### config.mk
export PLATFORM = asap7
export DESIGN_NAME = debounce_bank
export DESIGN_NICKNAME = d
export VERILOG_FILES = /design/src/rtl/debounce_pkg.sv /design/src/rtl/debounce_channel.sv /design/src/rtl/debounce_bank.sv
export SDC_FILE = /design/constraint.sdc
export NUM_CORES = 1
export LEC_CHECK = 0
export BUFFER_PORTS_ARGS = -buffer_cell BUFx2_ASAP7_75t_R
export CORE_ASPECT_RATIO = 1.25
export CORE_UTILIZATION = 28
export CORNER = BC
export DETAILED_ROUTE_END_ITERATION = 7
export PLACE_DENSITY = 0.48
export SLEW_MARGIN = 20
export SYNTH_ARGS = -nofsm -noshare
export SYNTH_HDL_FRONTEND = slang
export SYNTH_SLANG_ARGS = --single-unit
### constraint.sdc
# times in ps, capacitances in fF
create_clock -name dbClk -period 320 [get_ports dbClk]
set_input_delay 0 -clock dbClk [delete_from_list [all_inputs] [get_ports dbClk]]
set_output_delay 0 -clock dbClk [all_outputs]
set_load 2 [all_outputs]
### src/rtl/debounce_pkg.sv
// Shared definitions for the debounce bank: per-channel state type and its fixed 2-bit encodings.
package debounce_pkg;

   localparam logic [1:0] ST_IDLE       = 2'b00;
   localparam logic [1:0] ST_PRESS_PEND = 2'b01;
   localparam logic [1:0] ST_HELD       = 2'b11;
   localparam logic [1:0] ST_REL_PEND   = 2'b10;

   typedef enum logic [1:0] {
      IDLE       = ST_IDLE,
      PRESS_PEND = ST_PRESS_PEND,
      HELD       = ST_HELD,
      REL_PEND   = ST_REL_PEND
   } chanState_t;

endpackage

### src/rtl/debounce_channel.sv
// One button channel: 2-flop synchroniser, tick-driven debounce FSM and event pulses.
// Auto-repeat is built only when DEBOUNCE_BANK_REPEAT_EN is defined.
module debounce_channel
   import debounce_pkg::*;
#(
   parameter int STABLE_TICKS  = 4,
   parameter int REPEAT_DELAY  = 500,
   parameter int REPEAT_PERIOD = 100
) (
   input  logic dbClk,
   input  logic dbRst,
   input  logic tick,
   input  logic buttonIn,
   output logic level,
   output logic pressPulse,
   output logic releasePulse,
   output logic repeatPulse
);

   localparam int CNT_W = $clog2(STABLE_TICKS + 1);
   localparam logic [CNT_W-1:0] CNT_MAX = CNT_W'(STABLE_TICKS);

   if (STABLE_TICKS < 1 || REPEAT_PERIOD < 1 || REPEAT_PERIOD > REPEAT_DELAY) begin : gBadConfig
      $error("debounce_channel: invalid STABLE_TICKS / REPEAT_DELAY / REPEAT_PERIOD");
   end

   logic syncA;
   logic syncB;
   chanState_t state;
   logic [CNT_W-1:0] stableCnt;
   logic [CNT_W-1:0] nextCnt;

   always_ff @(posedge dbClk) begin
      if (!dbRst) begin
         syncA <= 1'b0;
         syncB <= 1'b0;
      end else begin
         syncA <= buttonIn;
         syncB <= syncA;
      end
   end

   // Saturating agreement count; acceptance happens on the tick that makes it reach CNT_MAX.
   assign nextCnt = (stableCnt == CNT_MAX) ? CNT_MAX : stableCnt + 1'b1;

   always_ff @(posedge dbClk) begin
      if (!dbRst) begin
         state        <= IDLE;
         stableCnt    <= '0;
         level        <= 1'b0;
         pressPulse   <= 1'b0;
         releasePulse <= 1'b0;
      end else begin
         pressPulse   <= 1'b0;
         releasePulse <= 1'b0;
         if (tick) begin
            unique case (state)
               IDLE, PRESS_PEND: begin
                  if (!syncB) begin
                     state     <= IDLE;
                     stableCnt <= '0;
                  end else if (nextCnt == CNT_MAX) begin
                     state      <= HELD;
                     stableCnt  <= '0;
                     level      <= 1'b1;
                     pressPulse <= 1'b1;
                  end else begin
                     state     <= PRESS_PEND;
                     stableCnt <= nextCnt;
                  end
               end
               HELD, REL_PEND: begin
                  if (syncB) begin
                     state     <= HELD;
                     stableCnt <= '0;
                  end else if (nextCnt == CNT_MAX) begin
                     state        <= IDLE;
                     stableCnt    <= '0;
                     level        <= 1'b0;
                     releasePulse <= 1'b1;
                  end else begin
                     state     <= REL_PEND;
                     stableCnt <= nextCnt;
                  end
               end
            endcase
         end
      end
   end

`ifdef DEBOUNCE_BANK_REPEAT_EN
   localparam int REP_W = $clog2(REPEAT_DELAY + 1);
   localparam logic [REP_W-1:0] REP_FIRST  = REP_W'(REPEAT_DELAY);
   localparam logic [REP_W-1:0] REP_RELOAD = REP_W'(REPEAT_DELAY - REPEAT_PERIOD);

   logic [REP_W-1:0] repCnt;
   logic [REP_W-1:0] repNext;

   assign repNext = repCnt + 1'b1;

   // Reloading to DELAY-PERIOD after each pulse makes later repeats land every PERIOD ticks.
   always_ff @(posedge dbClk) begin
      if (!dbRst) begin
         repCnt      <= '0;
         repeatPulse <= 1'b0;
      end else begin
         repeatPulse <= 1'b0;
         if (state != HELD) begin
            repCnt <= '0;
         end else if (tick && syncB) begin
            if (repNext == REP_FIRST) begin
               repeatPulse <= 1'b1;
               repCnt      <= REP_RELOAD;
            end else begin
               repCnt <= repNext;
            end
         end
      end
   end
`else
   assign repeatPulse = 1'b0;
`endif

endmodule

### src/rtl/debounce_bank.sv
// Bank of independent debounced buttons sharing one sample-tick prescaler.
// Define DEBOUNCE_BANK_REPEAT_EN to enable auto-repeat pulses on dbRepeat.
module debounce_bank
   import debounce_pkg::*;
#(
   parameter int CHANNELS      = 4,
   parameter int CLK_HZ        = 50_000_000,
   parameter int TICK_HZ       = 1000,
   parameter int STABLE_TICKS  = 4,
   parameter int REPEAT_DELAY  = 500,
   parameter int REPEAT_PERIOD = 100
) (
   input  logic                dbClk,
   input  logic                dbRst,
   input  logic [CHANNELS-1:0] dbButtonIn,
   output logic [CHANNELS-1:0] dbLevel,
   output logic [CHANNELS-1:0] dbPress,
   output logic [CHANNELS-1:0] dbRelease,
   output logic [CHANNELS-1:0] dbRepeat
);

   localparam int DIV   = CLK_HZ / TICK_HZ;
   localparam int PRE_W = (DIV > 1) ? $clog2(DIV) : 1;
   localparam logic [PRE_W-1:0] PRE_LAST = PRE_W'(DIV - 1);

   if (CHANNELS < 1 || CHANNELS > 32 || DIV < 2 || (CLK_HZ % TICK_HZ) != 0) begin : gBadConfig
      $error("debounce_bank: invalid CHANNELS / CLK_HZ / TICK_HZ");
   end

   logic [PRE_W-1:0] preCnt;
   logic             tick;

   assign tick = (preCnt == PRE_LAST);

   always_ff @(posedge dbClk) begin
      if (!dbRst) begin
         preCnt <= '0;
      end else if (tick) begin
         preCnt <= '0;
      end else begin
         preCnt <= preCnt + 1'b1;
      end
   end

   for (genvar i = 0; i < CHANNELS; i++) begin : gChan
      debounce_channel #(
         .STABLE_TICKS (STABLE_TICKS),
         .REPEAT_DELAY (REPEAT_DELAY),
         .REPEAT_PERIOD(REPEAT_PERIOD)
      ) uChannel (
         .dbClk       (dbClk),
         .dbRst       (dbRst),
         .tick        (tick),
         .buttonIn    (dbButtonIn[i]),
         .level       (dbLevel[i]),
         .pressPulse  (dbPress[i]),
         .releasePulse(dbRelease[i]),
         .repeatPulse (dbRepeat[i])
      );
   end

endmodule

# Word-level counts from Yosys, hierarchy flattened
# Cells that the tools add are included.
# word_totals
mem_bits_rw	0
latch_bits	0
inputBits	6
regBits	56
memories	0
mem_bits_ro	0
wordCells	166
# classes
n_bitwise	6
order_cmp	0
n_reduce_logical	25
n_addsub	5
n_eq_ne	37
multipliers	0
muxes	64
shifts	0
div_mod_pow	0
# ops
operator	n
3-bit 2-to-1 mux	16
2-bit 2-to-1 mux	16
3-bit == test (second input constant)	8
2-bit by 1-bit inequality test with 1-bit output (second input constant)	12
3-bit case mux with 2 select lines	4
1-bit 2-to-1 mux	20
5-bit AND reduction	4
2-bit OR reduction	9
16-bit by 1-bit adder with 16-bit output (second input constant)	1
16-bit == test (second input constant)	1
2-bit == test (second input constant)	8
2-bit case mux with 2 select lines	4
4-bit AND reduction	4
4-bit OR reduction	4
3-bit by 1-bit adder with 3-bit output (second input constant)	4
2-bit by 1-bit == test with 1-bit output (second input constant)	4
2-bit zero test	4
2-bit inequality test (second input constant)	4
1-bit case mux with 2 select lines	4
1-bit inverter	6

# Depth between registers and ports, before layout
# Gate-level depths: netlist of the first run.
# depth
depth_word	6
mapped_depth	7
depth_no_buf	5

# By module
# A second synthesis of the first run with hierarchy kept.
# hier_totals
hier_cells	246
area_unflattened_um2	33.257
# by_module_without_submodules
mod	cells_per_inst	n_inst	area_per_inst_um2
debounce_channel	43	4	5.628
debounce_bank	74	1	10.745

# Worst setup path after synthesis of the first run
# No wires, ideal clock.
# synth_path
path_type	register to register
from	register preCnt[0]
to	register gChan[3].uChannel.stableCnt[0]
slack_ps	96.3
path_buffers	2
arrival_time_ps	208.6
synth_period_minus_slack_ps	223.7
required_ps	304.9
path_stages_with_launch	8
path_cell_list	DFFHQNx1 -> OR4x1 -> BUFx3 -> OR5x1 -> NOR3x1 -> BUFx4f -> AND4x1 -> OA21x2
# synth_between
elab_chain_cells	1
# synth_lines
item	line	rtl
start: declaration	debounce_bank.sv:30	logic [PRE_W-1:0] preCnt;
start signal: assignment	debounce_bank.sv:41	preCnt <= preCnt + 1'b1;
16-bit == test	debounce_bank.sv:33	assign tick = (preCnt == PRE_LAST);
end signal: assignment	debounce_channel.sv:69	stableCnt <= nextCnt;
end signal: assignment	debounce_channel.sv:83	stableCnt <= nextCnt;
end: declaration	debounce_channel.sv:30	logic [CNT_W-1:0] stableCnt;
# No other way between the ends.
# A chain may end at the register's enable or synchronous reset.

# Worst setup path in the final report of the first run
# layout_path
from	register preCnt[0]
to	register gChan[2].uChannel.level
# layout_between
elab_chain_cells	2
# layout_lines
item	line	rtl
16-bit == test	debounce_bank.sv:33	
5-bit AND reduction (no source line)	--	
end signal: assignment	debounce_channel.sv:50	level <= 1'b0;
end signal: assignment	debounce_channel.sv:65	level <= 1'b1;
end signal: assignment	debounce_channel.sv:79	level <= 1'b0;
end: declaration	debounce_channel.sv:14	output logic level,
# No other way between the ends.

==> results of run 1 <==
==> layout make-up <==
class | count | share of cell area [%]
Clock buffer | 7 | 2.067
Timing Repair Buffer | 33 | 6.091
Multi-Input combinational cell | 154 | 41.27
Tie cell | 4 | 0.4430
Clock inverter | 1 | 0.1846
Tap cell | 92 | 6.792
Sequential cell | 52 | 38.39
Inverter | 43 | 4.762
==> how the worst min path moves through the flow <==
stage / start / end / slack (ps)
after floorplan: dbButtonIn[0] / gChan[0].uChannel.syncA / 2
after global placement: dbButtonIn[2] / gChan[2].uChannel.syncA / 14
after detailed placement: dbButtonIn[3] / gChan[3].uChannel.syncA / 14
after CTS: dbRst / preCnt[3] / 3
after global routing: dbRst / preCnt[3] / 5
final: dbRst / preCnt[3] / 3
==> cell usage in the layout (no fill, tap or decap), drive strengths merged, types with 3 or more instances in the layout <==
master and instances:
INV 44, AOI21 4, OR4 9, DFFHQN 52, AND2 13, AO32 3
AND3 15, OA211 11, TIELO 4, NAND2 20, OR3 14, XOR2 9
BUF 40, OA21 3, AND4 7, OA31 3, AO21 12, AND5 9
OR2 6, NOR2 4, OAI21 6
==> state kept, by name, indices dropped and copies added, names as in the netlist <==
register / cells
gChan.uChannel.stableCnt: 12
gChan.uChannel.pressPulse: 4
gChan.uChannel.level: 4
gChan.uChannel.state: 4
gChan.uChannel.syncB: 4
gChan.uChannel.releasePulse: 4
gChan.uChannel.syncA: 4
preCnt: 16
==> power by group through the flow <==
stage	Sequential (mW)	Combinational [mW]	Clock, mW
2_1_floorplan	0.258	0.0153	0
3_3_place_gp	0.258	0.0164	0
3_5_place_dp	0.258	0.0162	0
4_1_cts	0.248	0.0204	0.149
5_1_grt	0.249	0.0214	0.156
6_report	0.248	0.0202	0.145
==> critical path, cell delays in order, from the launching register on <==
cell and delay (ps):
DFFHQNx1 51, OR4x1 47, OR5x1 43, NOR3x1 44, AND4x1 32, OA31x2 19
==> per-stage QoR <==
stage | worst slack (ps) | util [%] | power (mW) | cell area [µm²]
3_5_place_dp | 66.89 | 30.18 | 0.2746 | 37.44
6_report | 71.73 | 31.83 | 0.4134 | 39.50
3_3_place_gp | 69.95 | 30.18 | 0.2747 | 37.44
2_1_floorplan | 96.32 | - | 0.2734 | 35.34
5_1_grt | 61.55 | 31.83 | 0.4259 | 39.50
4_1_cts | 69.33 | 31.83 | 0.4182 | 39.50
==> metal layers <==
| metal | part of all wire, % | vias to the layer above | GRT usage (%) | wire [µm] |
|---|---|---|---|---|
| M7 | 0 | - | 0 | 0 |
| M3 | 47 | 72 | 7.374 | 243 |
| M2 | 44 | 1133 | 8.371 | 230 |
| M4 | 6.2 | 11 | 1.214 | 32 |
| M6 | 0 | 0 | 0 | 0 |
| M5 | 2.9 | 0 | 1.736 | 15 |
| M1 | - | 947 | - | - |
==> Yosys cell counts, types with 6 or more instances <==
library cell	count
AND4x1	7
OA211x2	11
OR2x2	6
OR4x1	9
BUFx2	21
NAND2x1	20
OAI21x1	6
AND5x1	8
AND2x2	13
XOR2x2	9
AO21x1	11
OR3x1	12
INVx1	43
AND3x1	15
DFFHQNx1	52
==> kinds of logic (layout without fill, tap and decap cells) <==
logic type / after synthesis / after routing / synth area share (%)
AND/OR/NAND/NOR: 101 / 101 / 27.66
other: 1 / 4 / 0.1242
buffers and inverters: 67 / 84 / 10.52
AO/OA/AOI/OAI: 43 / 43 / 14.08
XOR/XNOR: 10 / 10 / 4.555
flip-flops: 52 / 52 / 43.06
==> metrics.csv, run 1 <==
metric;value;unit
status;finished, final reports clean;
port_buffers;17;
crit_required;357;ps
cts.path.max_buffers;2;
placed_cells_incl_taps;362;
design.portCount;22;
worst_pin_slew;110.0;ps
crit_path_end;gChan[2].uChannel.level;
path_max_fanout;14;
rsz0062_at_grt;no;
critPathKind;reg2reg;
grt_overflow;0;
ys_ff_latch;52;
r2r-end;gChan[2].uChannel.level;
p_sw;0.09244;mW
min_path_cells;2;
syn_to_final_growth;12.17;%
instances_no_fill;386;
maxSlewViolCount;0;
ff2ff_setup_slack;72;ps
die_area;174.9;µm²
seq_area;15.16;µm²
combPwrFrac;4.9;%
p_clk_share;35.0;%
ant_nets;0;
finalClockSkew;3.750;ps
grt_pass1_vias;2003;
seq_area_frac_synth;43.06;%
cap_violations;0;
synthesis.area_per_instance;0.1285;µm²
crit_start;preCnt[0];
clk_latency;45;ps
grt_first_pass_wirelength;879;µm
fin_setup_tns;0;ps
cts_buffers;5;
chipWidth;12.03;µm
ctsHtreeMaxLevel;2;
syn_inst;274;
rows;46;
fin_nets;299;
ys_warn_count;1;
wl_per_cell;1.347;µm
p_leak;23.44;nW
gr-usage-all-layers;3.824;%
end_kind;flop;
p_per_area;10470;nW/µm²
vias;2163;
r2r-start;preCnt[0];
fin_crit;248.3;ps
hp-class;in2reg;
start_util;28.38;%
core_area;124.1;µm²
p_int;0.3210;mW
fill_cells;571;
cts.repair.resized;0;
cp-start-kind;flop;
insertedDiodeCount;0;
synth_area_leader_cell;DFFHQNx1;
ys.flop_type;DFFHQNx1;
clock-sinks;52;
cp.arrival;286;ps
post-cts-setup-buffers;0;
drc;0;
p_sw_share;22.36;%
whs;3.393;ps
synth_top_area_share;43.06;%
irDropWorstVdd;2.740;mV
globalplace.congestion;0.4938;
async_flop_share;0;%
viasPerCell;5.604;
holdBufCountCts;16;
die_h;14.54;µm
synth_area;35.21;µm²
synth_area_leaders;DFFHQNx1, INVx1, NAND2x1;
fmax;4028;MHz
drtPass1Iterations;3;
multi_input_comb_area;16.30;µm²
dp_hpwl;353.9;µm
cts.clk_slew.worst_paths;22;ps
layout-drive-gt1-share;30.95;%
finalHoldViolations;0;
ff2ff_path_depth;5;
p_seq_share;60.1;%
setup_viol;0;
synth_cell_types;30;
cts_tree;done;
fin_crit_sh;77.58;%
grt_max_degree;44;
finalWirelength;520;µm
drt-initial-drc-count;40;
slew_headroom;65.64;%
cts_root_buffer;BUFx4;
No activity file was read; power rests on OpenSTA's default activity.
==> run 2, diff against run 1 <==
Settings changed: ABC_AREA set to 1, PLACE_DENSITY 0.48 to 0.47.
Clock period 320 ps to 237 ps, I/O delays scaled along.
==> metrics.csv, run 2 <==
metric;value;unit;change
largest_reg_flops;16;;unchanged
fmax;4780;MHz;+19%
mostFrequentLayoutCell;DFFHQNx1;;
path_cells;NOR2x2, NAND2x2, INVx3, NAND2x2, NOR2x2, INVx5, NAND2x2, AOI22x1;;
p_leak;24.57;nW;+4.8%
clock-sinks;52;;unchanged
instances_no_fill;422;;+9.3%
fill_cells;615;;+7.7%
biggestRegsByFlops;preCnt: 16 flops, gChan.uChannel.stableCnt: 12 flops;;
ant_nets;0;;unchanged
most-common-layout-cells;DFFHQNx1, INVx1, NOR2x1, BUFx2, NAND2x1;;
wl_m2;231;µm;+0.43%
cts.clk_slew.worst_paths;22;ps;about the same
yosysMostFrequentCell;DFFHQNx1;;
drtPass1Iterations;2;;-1
netlist_top_cells_count;DFFHQNx1, INVx1, NOR2x1, NAND2x1;;
synth_cell_types;29;;-3.3%
end_kind;flop;;
cp_slowest_cell;DFFHQNx1;;
design.portCount;22;;unchanged
fin_crit_sh;88.27;%;+11 points
insertedDiodeCount;0;;unchanged
hp-class;in2reg;;
cp.arrival;241;ps;-45 ps
port_buffers;17;;unchanged
fin_nets;333;;+11%
slowest_delay;50;ps;about the same
dp_hpwl;421.9;µm;+19%
ff2ff_path_depth;8;;+3
rsz0062_at_grt;no;;
rows;47;;+2.2%
grt_overflow;0;;unchanged
synth_area;38.04;µm²;+8.0%
cts_buffers;5;;unchanged
chipWidth;12.43;µm;+3.3%
fin_setup_tns;0;ps;unchanged
clk_latency;45;ps;about the same
p_per_area;12850;nW/µm²;+23%
ctsHtreeMaxLevel;2;;unchanged
critPathKind;reg2reg;;
placed_cells_incl_taps;395;;+9.1%
maxSlewViolCount;0;;unchanged
async_flop_share;0;%;unchanged
core_area;131.6;µm²;+6.0%
grt_first_pass_wirelength;998;µm;+14%
cts_root_buffer;BUFx4;;
grt_pass1_vias;2192;;+9.4%
worst_pin_slew;71.41;ps;-38.55 ps
path_max_fanout;15;;+1
synthesis.area_per_instance;0.1272;µm²;-1.0%
post-cts-setup-buffers;0;;unchanged
layout-drive-gt1-share;26.52;%;-4.4 points
ys_ff_latch;52;;unchanged
fin_crit;209.2;ps;-39.08 ps
finalClockSkew;3.665;ps;-0.08458 ps
start_util;28.91;%;+0.53 points
grt_max_degree;16;;-64%
path_delay_family;simple AND/OR/NAND/NOR gates;;
syn_inst;299;;+9.1%
synth_area_leader_cell;DFFHQNx1;;
crit_required;269;ps;-88 ps
viasPerCell;5.040;;-10%
cts.path.max_buffers;2;;unchanged
cp_common_cell;NAND2x2;;
irDropWorstVdd;4.329;mV;+58%
drc;0;;unchanged
cp_num_cells;8;;+3
synth_area_leaders;DFFHQNx1, NOR2x1, NAND2x1;;
status;finished, final reports clean;;
globalplace.congestion;0.4829;;-2.2%
ys_warn_count;1;;unchanged
cp-start-kind;flop;;
finalWirelength;569;µm;+9.4%
ys.flop_type;DFFHQNx1;;
slew_headroom;77.68;%;+12 points
drt-initial-drc-count;17;;-57%
synth_top_area_share;39.86;%;-3.2 points
die_h;15.03;µm;+3.4%
syn_to_final_growth;12.57;%;
m3_length;289;µm;+19%
setup_viol;0;;unchanged
wl_per_cell;1.348;µm;about the same
finalHoldViolations;0;;unchanged
cap_violations;0;;unchanged
seq_area_frac_synth;39.86;%;-3.2 points
wl_m4;29;µm;-9.4%
die_area;186.8;µm²;+6.8%
vias;2127;;-1.7%
regMostFlops;preCnt;;
min_path_cells;5;;+3
gr-usage-all-layers;4.209;%;+0.38 points
cts_tree;done;;
crit_buf_inv;2;;+2
## run 2: cell types whose count changed in the layout (fill, tap and decap cells not counted), sizes merged, moves of 7 or more
| cell | change |
|---|---|
| NAND2 | +15 |
| AND4 | -7 |
| NOR2 | +40 |
| OAI21 | +9 |
| OR3 | -14 |
| NAND3 | +10 |
| AO21 | -10 |
| OA211 | -11 |
| AND5 | -9 |
## run 2: path summary, 6_finish.rpt
check / start / to / slack (ps)
hold reg to reg: gChan[1].uChannel.syncA / gChan[1].uChannel.syncB / 33
setup reg to reg: preCnt[0] / gChan[3].uChannel.stableCnt[1] / 28
hold / removal: dbRst / gChan[1].uChannel.level / 10
setup / recovery: preCnt[0] / gChan[3].uChannel.stableCnt[1] / 28
## run 2: area by class of cell
type / instances / area (µm²) / area share [%]
multi-input cells: 176 / 18.79 / 43.89
well taps: 94 / 2.741 / 6.401
repair buffers: 39 / 2.887 / 6.742
clock inverters: 1 / 0.07290 / 0.1702
inverters: 49 / 2.245 / 5.243
tie cells: 4 / 0.1750 / 0.4086
flip-flops and latches: 52 / 15.16 / 35.41
clock buffers: 7 / 0.7436 / 1.736
## run 2: cell families (layout without fill, tap and decap cells)
| logic type | count (synthesis) | in the layout | share of synthesized area, % |
|---|---|---|---|
| and+or+nand+nor | 128 | 128 | 33.12 |
| buffers and inverters | 70 | 96 | 10.62 |
| DFF | 52 | 52 | 39.86 |
| AOI/OAI and AO/OA | 41 | 41 | 13.34 |
| xor gates and xnor gates | 7 | 7 | 2.951 |
| other | 1 | 4 | 0.1150 |
## run 2: metal layers
metal,part of all wire [%],vias up,GRT usage (%)
M7,0,-,0
M6,0,0,0
M5,3.2,0,1.546
M4,5.1,16,1.607
M3,51,44,8.588
M2,41,1106,8.714
M1,-,961,-
## run 2: through the flow
stage | power, mW | cell area [µm²] | worst slack, ps | hold WS (ps) | utilization (%)
final | 0.5501 | 42.82 | 27.81 | 10.17 | 32.55
after global routing | 0.5681 | 42.82 | 18.96 | 10.62 | 32.55
after CTS | 0.5566 | 42.82 | 27.43 | 9.960 | 32.55
after detailed placement | 0.3747 | 40.62 | 33.29 | 14.01 | 30.87
after global placement | 0.3747 | 40.62 | 36.68 | 13.87 | 30.87
after floorplan | 0.3735 | 38.17 | 42.84 | 2.153 | -
## run 2: tightest hold or removal path: cells and delay by family
kind,cells,cell delay (ps)
simple gates,1,15
buf+inv,3,43
compound gates,1,6
## run 2: repair_timing
item / 4_1_cts / 5_1_grt
resized for setup: 0 / 0
endpoints found under the hold margin: 9 / 0
hold buffers: 19 / 0
## run 2: power by group
group | internal (mW) | total [mW] | switching [mW]
Combinational | 0.0144 | 0.0331 | 0.0187
Sequential | 0.331 | 0.334 | 0.00306
Clock | 0.0736 | 0.182 | 0.109
Total | 0.419 | 0.550 | 0.131
==> run 3, diff against run 2 <==
Settings changed: ABC_AREA 1 to unset, PLACE_DENSITY 0.47 to 0.48.
==> metrics.csv, run 3 (same netlist as run 1, synthesis figures left out) <==
metric;value;unit;change
rsz0062_at_grt;no;;
cts_root_buffer;BUFx4;;
power;0.5432;mW;-1.2%
p_per_area;13530;nW/µm²;+5.4%
p_int;0.4205;mW;+0.26%
clk_latency;44;ps;about the same
p_sw_share;22.58;%;-1.2 points
drt-initial-drc-count;71;;+54
cts.clk_slew.worst_paths;21;ps;-2 ps
status;finished, final reports clean;;
grt_max_degree;33;;+17
ff2ff_path_depth;5;;-3
wl_per_cell;1.430;µm;+6.1%
post-cts-setup-buffers;0;;unchanged
end_kind;flop;;
cts_buffers;5;;unchanged
cp.arrival;250;ps;+9 ps
combPwrFrac;5.9;%;about the same
globalplace.congestion;0.4970;;+2.9%
cap_violations;0;;unchanged
p_clk_share;32.6;%;-0.6 points
gr-usage-all-layers;4.023;%;-0.19 points
crit_start;preCnt[2];;
dp_hpwl;394.9;µm;-6.4%
p_leak;24.10;nW;-1.9%
finalClockSkew;2.868;ps;-0.7977 ps
instances_no_fill;395;;-6.4%
ant_nets;0;;unchanged
design.portCount;22;;unchanged
fmax;4724;MHz;-1.2%
maxSlewViolCount;0;;unchanged
hp-class;in2reg;;
fin_setup_tns;0;ps;unchanged
finalWirelength;565;µm;-0.70%
design_area;40.14;µm²;-6.3%
clock-sinks;52;;unchanged
largest_reg_flops;16;;unchanged
finalHoldViolations;0;;unchanged
start_util;28.38;%;-0.53 points
drc;0;;unchanged
vias;2272;;+6.8%
grt_first_pass_wirelength;919;µm;-7.9%
dp_worst_setup_slack;20.81;ps;-12.48 ps
setup_slack;25.31;ps;-2.501 ps
placed_area;38.05;µm²;-6.3%
ctsHtreeMaxLevel;2;;unchanged
cp-start-kind;flop;;
path_max_fanout;13;;-2
cts.repair.resized;0;;unchanged
p_seq_share;61.6;%;+0.8 points
crit_required;275;ps;+7 ps
setup_viol;0;;unchanged
irDropWorstVdd;3.432;mV;-21%
fin_crit_sh;89.32;%;+1.1 points
r2r-start;preCnt[2];;
die_area;174.9;µm²;-6.4%
layout-drive-gt1-share;33.00;%;+6.5 points
insertedDiodeCount;0;;unchanged
slew_headroom;78.23;%;+0.54 points
fin_crit;211.7;ps;+2.501 ps
worst_pin_slew;69.67;ps;-1.741 ps
placed_cells_incl_taps;369;;-6.6%
fin_nets;308;;-7.5%
biggestRegsByFlops;preCnt: 16 flops, gChan.uChannel.stableCnt: 12 flops;;
cts.path.max_buffers;2;;unchanged
grt_overflow;0;;unchanged
most-common-layout-cells;DFFHQNx1, INVx1, BUFx2, NAND2x1, AND3x1;;
grt_pass1_vias;2076;;-5.3%
syn_to_final_growth;13.99;%;
regMostFlops;preCnt;;
rows;46;;-2.1%
final_core_util;32.35;%;-0.20 points
p_sw;0.1227;mW;-6.1%
whs;3.009;ps;-7.162 ps
mostFrequentLayoutCell;DFFHQNx1;;
chipWidth;12.03;µm;-3.2%
critPathKind;reg2reg;;
die_h;14.54;µm;-3.3%
r2r-end;gChan[1].uChannel.level;;
port_buffers;17;;unchanged
crit_path_end;gChan[1].uChannel.level;;
viasPerCell;5.752;;+14%
cts_tree;done;;
core_area;124.1;µm²;-5.7%
ff2ff_setup_slack;25;ps;-3 ps
drtPass1Iterations;3;;+1
-- run 3: worst min path at each step --
stage               cells past startpoint                 endpoint  slack, ps          start
floorplan                               1  gChan[0].uChannel.syncA          2  dbButtonIn[0]
global placement                        2  gChan[1].uChannel.syncA         14  dbButtonIn[1]
detailed placement                      2  gChan[3].uChannel.syncA         14  dbButtonIn[3]
CTS                                     5  gChan[2].uChannel.syncA        0.2  dbButtonIn[2]
global route                            5  gChan[0].uChannel.syncA          1  dbButtonIn[0]
finish                                  5  gChan[0].uChannel.syncA          3  dbButtonIn[0]
-- run 3: what timing repair did --
| item | CTS | global route |
|---|---|---|
| endpoints found under the hold margin | 13 | 1 |
| hold buffers | 17 | 1 |
| endpoints found under the setup margin | 0 | 0 |
-- run 3: layout make-up --
type                            instances  area, µm²
Clock buffer                            8     0.7727
Fill cell                             584      83.94
Inverter                               43      1.881
Multi-Input combinational cell        154      16.30
Sequential cell                        52      15.16
Tap cell                               92      2.683
Tie cell                                4     0.1750
Timing Repair Buffer                   42      3.164
-- run 3: power groups by stage --
| stage | logic, mW | clock network, mW | registers (mW) |
|---|---|---|---|
| floorplan | 0.0207 | 0 | 0.349 |
| CTS | 0.0315 | 0.182 | 0.334 |
| finish | 0.0318 | 0.177 | 0.334 |
| global route | 0.0335 | 0.189 | 0.335 |
| detailed placement | 0.0253 | 0 | 0.348 |
| global placement | 0.0252 | 0 | 0.348 |
-- run 3: per-layer routing --
metal	routed length (µm)	global-route usage, %	vias to the layer above
M1	-	-	965
M2	242	8.552	1210
M3	269	8.052	88
M4	38	1.506	9
M5	15	1.478	0
M6	0	0	0
M7	0	0	-
-- run 3: worst max-delay path, cell delays in order, from the launching register on --
cell and delay, ps:
DFFHQNx1 46, OR4x1 34, OR5x1 40, NOR3x1 36
AND5x2 36, OR3x2 13
